$ cat src/rtl/fetch_seq.sv
// fetch_seq: IDLE/RUN/DONE program counter sequencer with jump table; FETCH_SEQ_LINK_EN adds call/return link register
module fetch_seq #(
   parameter int D        = 12,
   parameter int LUT_N    = 4,
   parameter int END_ADDR = 128,
   localparam int LW      = (LUT_N > 1) ? $clog2(LUT_N) : 1
) (
   input  logic          clk,
   input  logic          reset,
   input  logic          req,
   output logic          done,
   output logic          busy,
   output logic [D-1:0]  prog_ctr,
   input  logic          stall,
   input  logic          absjump_en,
   input  logic [LW-1:0] lut_sel,
   input  logic          reljump_en,
   input  logic [D-1:0]  rel_off,
   input  logic          lut_we,
   input  logic [LW-1:0] lut_waddr,
   input  logic [D-1:0]  lut_wdata,
   input  logic          call_en,
   input  logic          ret_en
);
   typedef enum logic [1:0] {IDLE, RUN, DONE} state_t;

   state_t         r_state, w_state_nxt;
   logic [D-1:0]   r_pc, w_pc_nxt;
   logic [D-1:0]   r_lut [LUT_N];
   logic [D-1:0]   w_lut_rd, w_pc_inc, w_link;
   logic           w_ret, w_call, w_at_end, w_advance;

   assign w_lut_rd  = (32'(lut_sel) < LUT_N) ? r_lut[lut_sel] : '0;
   assign w_pc_inc  = r_pc + D'(1);
   assign w_at_end  = r_pc == D'(END_ADDR);
   assign w_advance = r_state == RUN && !w_at_end && !stall;

`ifdef FETCH_SEQ_LINK_EN
   logic [D-1:0] r_link;
   assign w_ret  = ret_en;
   assign w_call = call_en;
   assign w_link = r_link;
   // link register captures the return address on a call that is not overridden by a return
   always_ff @(posedge clk or negedge reset)
      if (!reset) r_link <= '0;
      else if (w_advance && call_en && !ret_en) r_link <= w_pc_inc;
`else
   logic w_unused;
   assign w_unused = ^{call_en, ret_en};
   assign w_ret    = 1'b0;
   assign w_call   = 1'b0;
   assign w_link   = '0;
`endif

   // jump table write port, active in every state; out-of-range addresses are dropped
   always_ff @(posedge clk or negedge reset)
      if (!reset) for (int i = 0; i < LUT_N; i++) r_lut[i] <= '0;
      else if (lut_we && 32'(lut_waddr) < LUT_N) r_lut[lut_waddr] <= lut_wdata;

   // state and program counter registers
   always_ff @(posedge clk or negedge reset)
      if (!reset) begin
         r_state <= IDLE;
         r_pc    <= '0;
      end else begin
         r_state <= w_state_nxt;
         r_pc    <= w_pc_nxt;
      end

   // next state and next PC; end address wins over stall and jumps
   always_comb begin
      w_state_nxt = r_state;
      w_pc_nxt    = r_pc;
      case (r_state)
         IDLE: begin
            w_pc_nxt = '0;
            if (req) w_state_nxt = RUN;
         end
         RUN:
            if (w_at_end) w_state_nxt = DONE;
            else if (!stall)
               w_pc_nxt = w_ret ? w_link
                        : (absjump_en || w_call) ? w_lut_rd
                        : reljump_en ? r_pc + rel_off
                        : w_pc_inc;
         DONE:
            if (!req) begin
               w_state_nxt = IDLE;
               w_pc_nxt    = '0;
            end
         default: begin
            w_state_nxt = IDLE;
            w_pc_nxt    = '0;
         end
      endcase
   end

   assign done     = r_state == DONE;
   assign busy     = r_state == RUN;
   assign prog_ctr = r_pc;
endmodule

$ cat config.mk
export PLATFORM = ihp-sg13g2
export DESIGN_NAME = fetch_seq
export DESIGN_NICKNAME = d
export VERILOG_FILES = /design/src/rtl/fetch_seq.sv
export SDC_FILE = /design/constraint.sdc
export NUM_CORES = 1
export LEC_CHECK = 0
export ABC_AREA = 1
export BUFFER_PORTS_ARGS = -buffer_cell sg13g2_buf_2
export CAP_MARGIN = 20
export CORE_MARGIN = 25
export CORE_UTILIZATION = 58
export DETAILED_ROUTE_END_ITERATION = 6
export HOLD_SLACK_MARGIN = 0.06
export PLACE_DENSITY = 0.88
export SETUP_SLACK_MARGIN = 0.02
export SYNTH_ARGS = -nofsm -noshare
export SYNTH_HDL_FRONTEND = slang
export SYNTH_SLANG_ARGS = --single-unit
$ cat constraint.sdc
create_clock -name clk -period 2.3 [get_ports clk]
set_clock_uncertainty 0.1 [all_clocks]
set_input_delay 0.46 -clock clk [delete_from_list [all_inputs] [get_ports clk]]
set_output_delay 0.46 -clock clk [all_outputs]
set_load 0.02 [all_outputs]
==> flow_summary.toml <==
[clock_network]
cts-root-buf = "buf_4"
cts_tree = "done"
cts.repair.resized = 0
clk_latency_ns = 0.33
cts_hold_repair.buffers = 0
cts.clk_slew.worst_paths_ns = 0.03
cts_setup_buffers = 0
cts.sinks = 62
clockBufferDepth = 2
htree_levels = 4
cts_buffers = 17

[critical_path]
reg2reg_to = "prog_ctr[10]$_DFFE_PN0P_"
cp.required_ns = 2.41
arrival_ns = 1.93
critPathKind = "in -> reg"
reg2reg_depth = 17
rrSetupSlack_ns = 0.52
crit_fanout = 8
cp-startpoint = "reljump_en"
reg2reg_from = "prog_ctr[0]$_DFFE_PN0P_"
endpoint = "prog_ctr[10]$_DFFE_PN0P_"
cp-end-kind = "flop"
startpoint_type = "primary input"

[drt]
firstDrtPassIters = 4
via_count = 3184
wl_per_cell_um = 23.5
route.detailed.drc = 0
drt_wl_total_mm = 12.2
vias_per_cell = 6.11
postRouteAntennaNets = 0
dr.first_iter.drc_count = 258

[power_and_ir_drop]
total_leakage_power_uw = 0.234
p_per_area_mw_per_mm2 = 466
power_frac_clock_pct = 24.6
switching_share_pct = 23.9
ir_drop_mv = 5.51
p_seq_share_pct = 55.0
p_int_uw = 2520
switching_power_uw = 792
p_comb_share_pct = 20.5

[layout]
n_antenna_cell = 0
fin_area_mm2 = 0.00712
final_core_util_pct = 70.5
syn_to_final_growth_pct = 15.3
num-fill-cells = 477
fin_nets = 558
final_common_cell = "nand2_1"
multiInputGateArea_mm2 = 0.00270
layout-drive-gt1-share_pct = 15.0
mostFrequentLayoutCells = "nand2_1 (80), o21ai_1 (71), dfrbpq_1 (62)"
register_area_mm2 = 0.00304

[logic_synthesis]
syn_avg_cell_area_um2 = 14.1
synthTopCellsByArea = "dfrbpq_1 (49%), o21ai_1 (10%), nand2_1 (9.4%)"
yosysSeqAreaShare_pct = 49.2
synth_nets = 476
syn-cell-area_mm2 = 0.00618
synth_cells = 439
synth_top_area_share_pct = 49.2
synth_cell_types = 23
yosys.area.top_type = "dfrbpq_1"
yosys_warnings = 1
ys_seq_elements = 62

[sta]
finalHoldViolations = 0
rsz0062_at_grt = "no"
setup_tns_ns = 0
clock.fmax_ghz = 0.551
setup_viol = 0
drv_fanout = 1
min_period_ns = 1.82
fin_ws_ns = 0.484
finalCritPeriodShare_pct = 79.0
relSlewSlack_pct = 84.8
worstMarginPinSlew_ns = 0.382
finalMaxSlewViolations = 0

[global_route]
antenna_found_initial = 0
grt_overflow = 0
grt_usage_pct = 7.29
grt_pass1_vias = 3164
grt_pass1_wl_mm = 19.6
grt_max_degree = 17

[floorplan]
die_area_mm2 = 0.0235
die_w_um = 153
io_pins = 51
coreArea_mm2 = 0.0101
die_h_um = 153
tap-cell-count = 0
start_util_pct = 61.2
rows = 26

[placement]
hpwl_mm = 9.50
gp_congestion = 0.533
placed_cell_area_mm2 = 0.00672
numPortBuffers = 48
dp_slack_ns = 0.169

[outcome]
outcome = "finished with violations"
failed_checks = "max-fanout violations"

[flow_run]
drv_cap = 0

[min_path]
hold_class = "reg -> reg"
-- cells in the mapped netlist --
master / n
a22oi_1: 3
inv_1: 50
inv_4: 1
nand2_2: 9
nor4_1: 2
nor2_1: 10
buf_2: 2
xnor2_1: 5
mux2_1: 2
o21ai_1: 71
dfrbpq_1: 62
nor2b_1: 9
and3_1: 1
nand2b_1: 33
nand3_1: 49
buf_1: 18
nand2_1: 80
nand4_1: 1
inv_2: 1
xor2_1: 3
nor2b_2: 1
nor3_1: 5
a21oi_1: 21
-- power by group through the flow --
stage / Clock (uW) / Sequential, uW / Combinational, uW
finish: 815 / 1820 / 679
global route: 875 / 1840 / 753
CTS: 826 / 1820 / 674
detailed placement: 0 / 1830 / 667
global placement: 0 / 1820 / 633
floorplan: 0 / 1850 / 417
-- metal layers --
metal	global-route usage, %	share of wire [%]	wire, um
Metal5	0	0.11	14
Metal3	11.7	45	5540
Metal2	18.2	51	6230
Metal4	0.0962	3.8	466
-- worst min path at each step --
stage | start | endpoint | cells after the start
floorplan | r_lut[10]$_DFFE_PN0P_ | r_lut[10]$_DFFE_PN0P_ | 2
finish | r_lut[12]$_DFFE_PN0P_ | r_lut[12]$_DFFE_PN0P_ | 2
global placement | r_lut[42]$_DFFE_PN0P_ | r_lut[42]$_DFFE_PN0P_ | 2
global route | r_lut[17]$_DFFE_PN0P_ | r_lut[17]$_DFFE_PN0P_ | 2
detailed placement | r_lut[18]$_DFFE_PN0P_ | r_lut[18]$_DFFE_PN0P_ | 2
CTS | r_lut[18]$_DFFE_PN0P_ | r_lut[18]$_DFFE_PN0P_ | 2
-- logic make-up (layout without fill, tap and decap cells) --
family                 Yosys count  count (layout)  synth area share (%)
AND/OR/NAND/NOR                200             200                  27.2
buffers and inverters           72             154                  7.11
flip-flops                      62              62                  49.2
multiplexers                     2               2                 0.588
XOR/XNOR                         8               8                  1.88
AO/OA/AOI/OAI                   95              95                  14.0
-- per-stage QoR --
stage | std cells | hold slack (ns) | total power [uW]
final | 521 | 0.189 | 3320
after detailed placement | 502 | 0.180 | 2500
after CTS | 521 | 0.189 | 3320
after global routing | 521 | 0.205 | 3470
after floorplan | 439 | 0.166 | 2270
after global placement | 502 | 0.175 | 2460
-- sequential cells by signal (all words and copies together) (netlist names) --
name,count
r_state,2
r_lut,48
prog_ctr,12
-- final cells by class --
class	count	share of cell area (%)
Clock buffer	17	5.50
Clock inverter	2	0.153
Inverter	52	4.08
Multi-Input combinational cell	305	37.9
Sequential cell	62	42.6
Timing Repair Buffer	83	9.71
-- critical path, stage by stage --
cell	delay (ns)
buf_2	0.10
a21oi_1	0.11
o21ai_1	0.15
nand2_1	0.09
nand2_2	0.05
nand2_2	0.05
nand2_2	0.05
nand2_2	0.06
nand2_2	0.05
o21ai_1	0.10
o21ai_1	0.18
nand3_1	0.16
nand2_2	0.07
nand2_2	0.04
nand2_1	0.04
nand3_1	0.08
nand2_1	0.05
nand2_1	0.04
(Power assumes the default switching activity.)
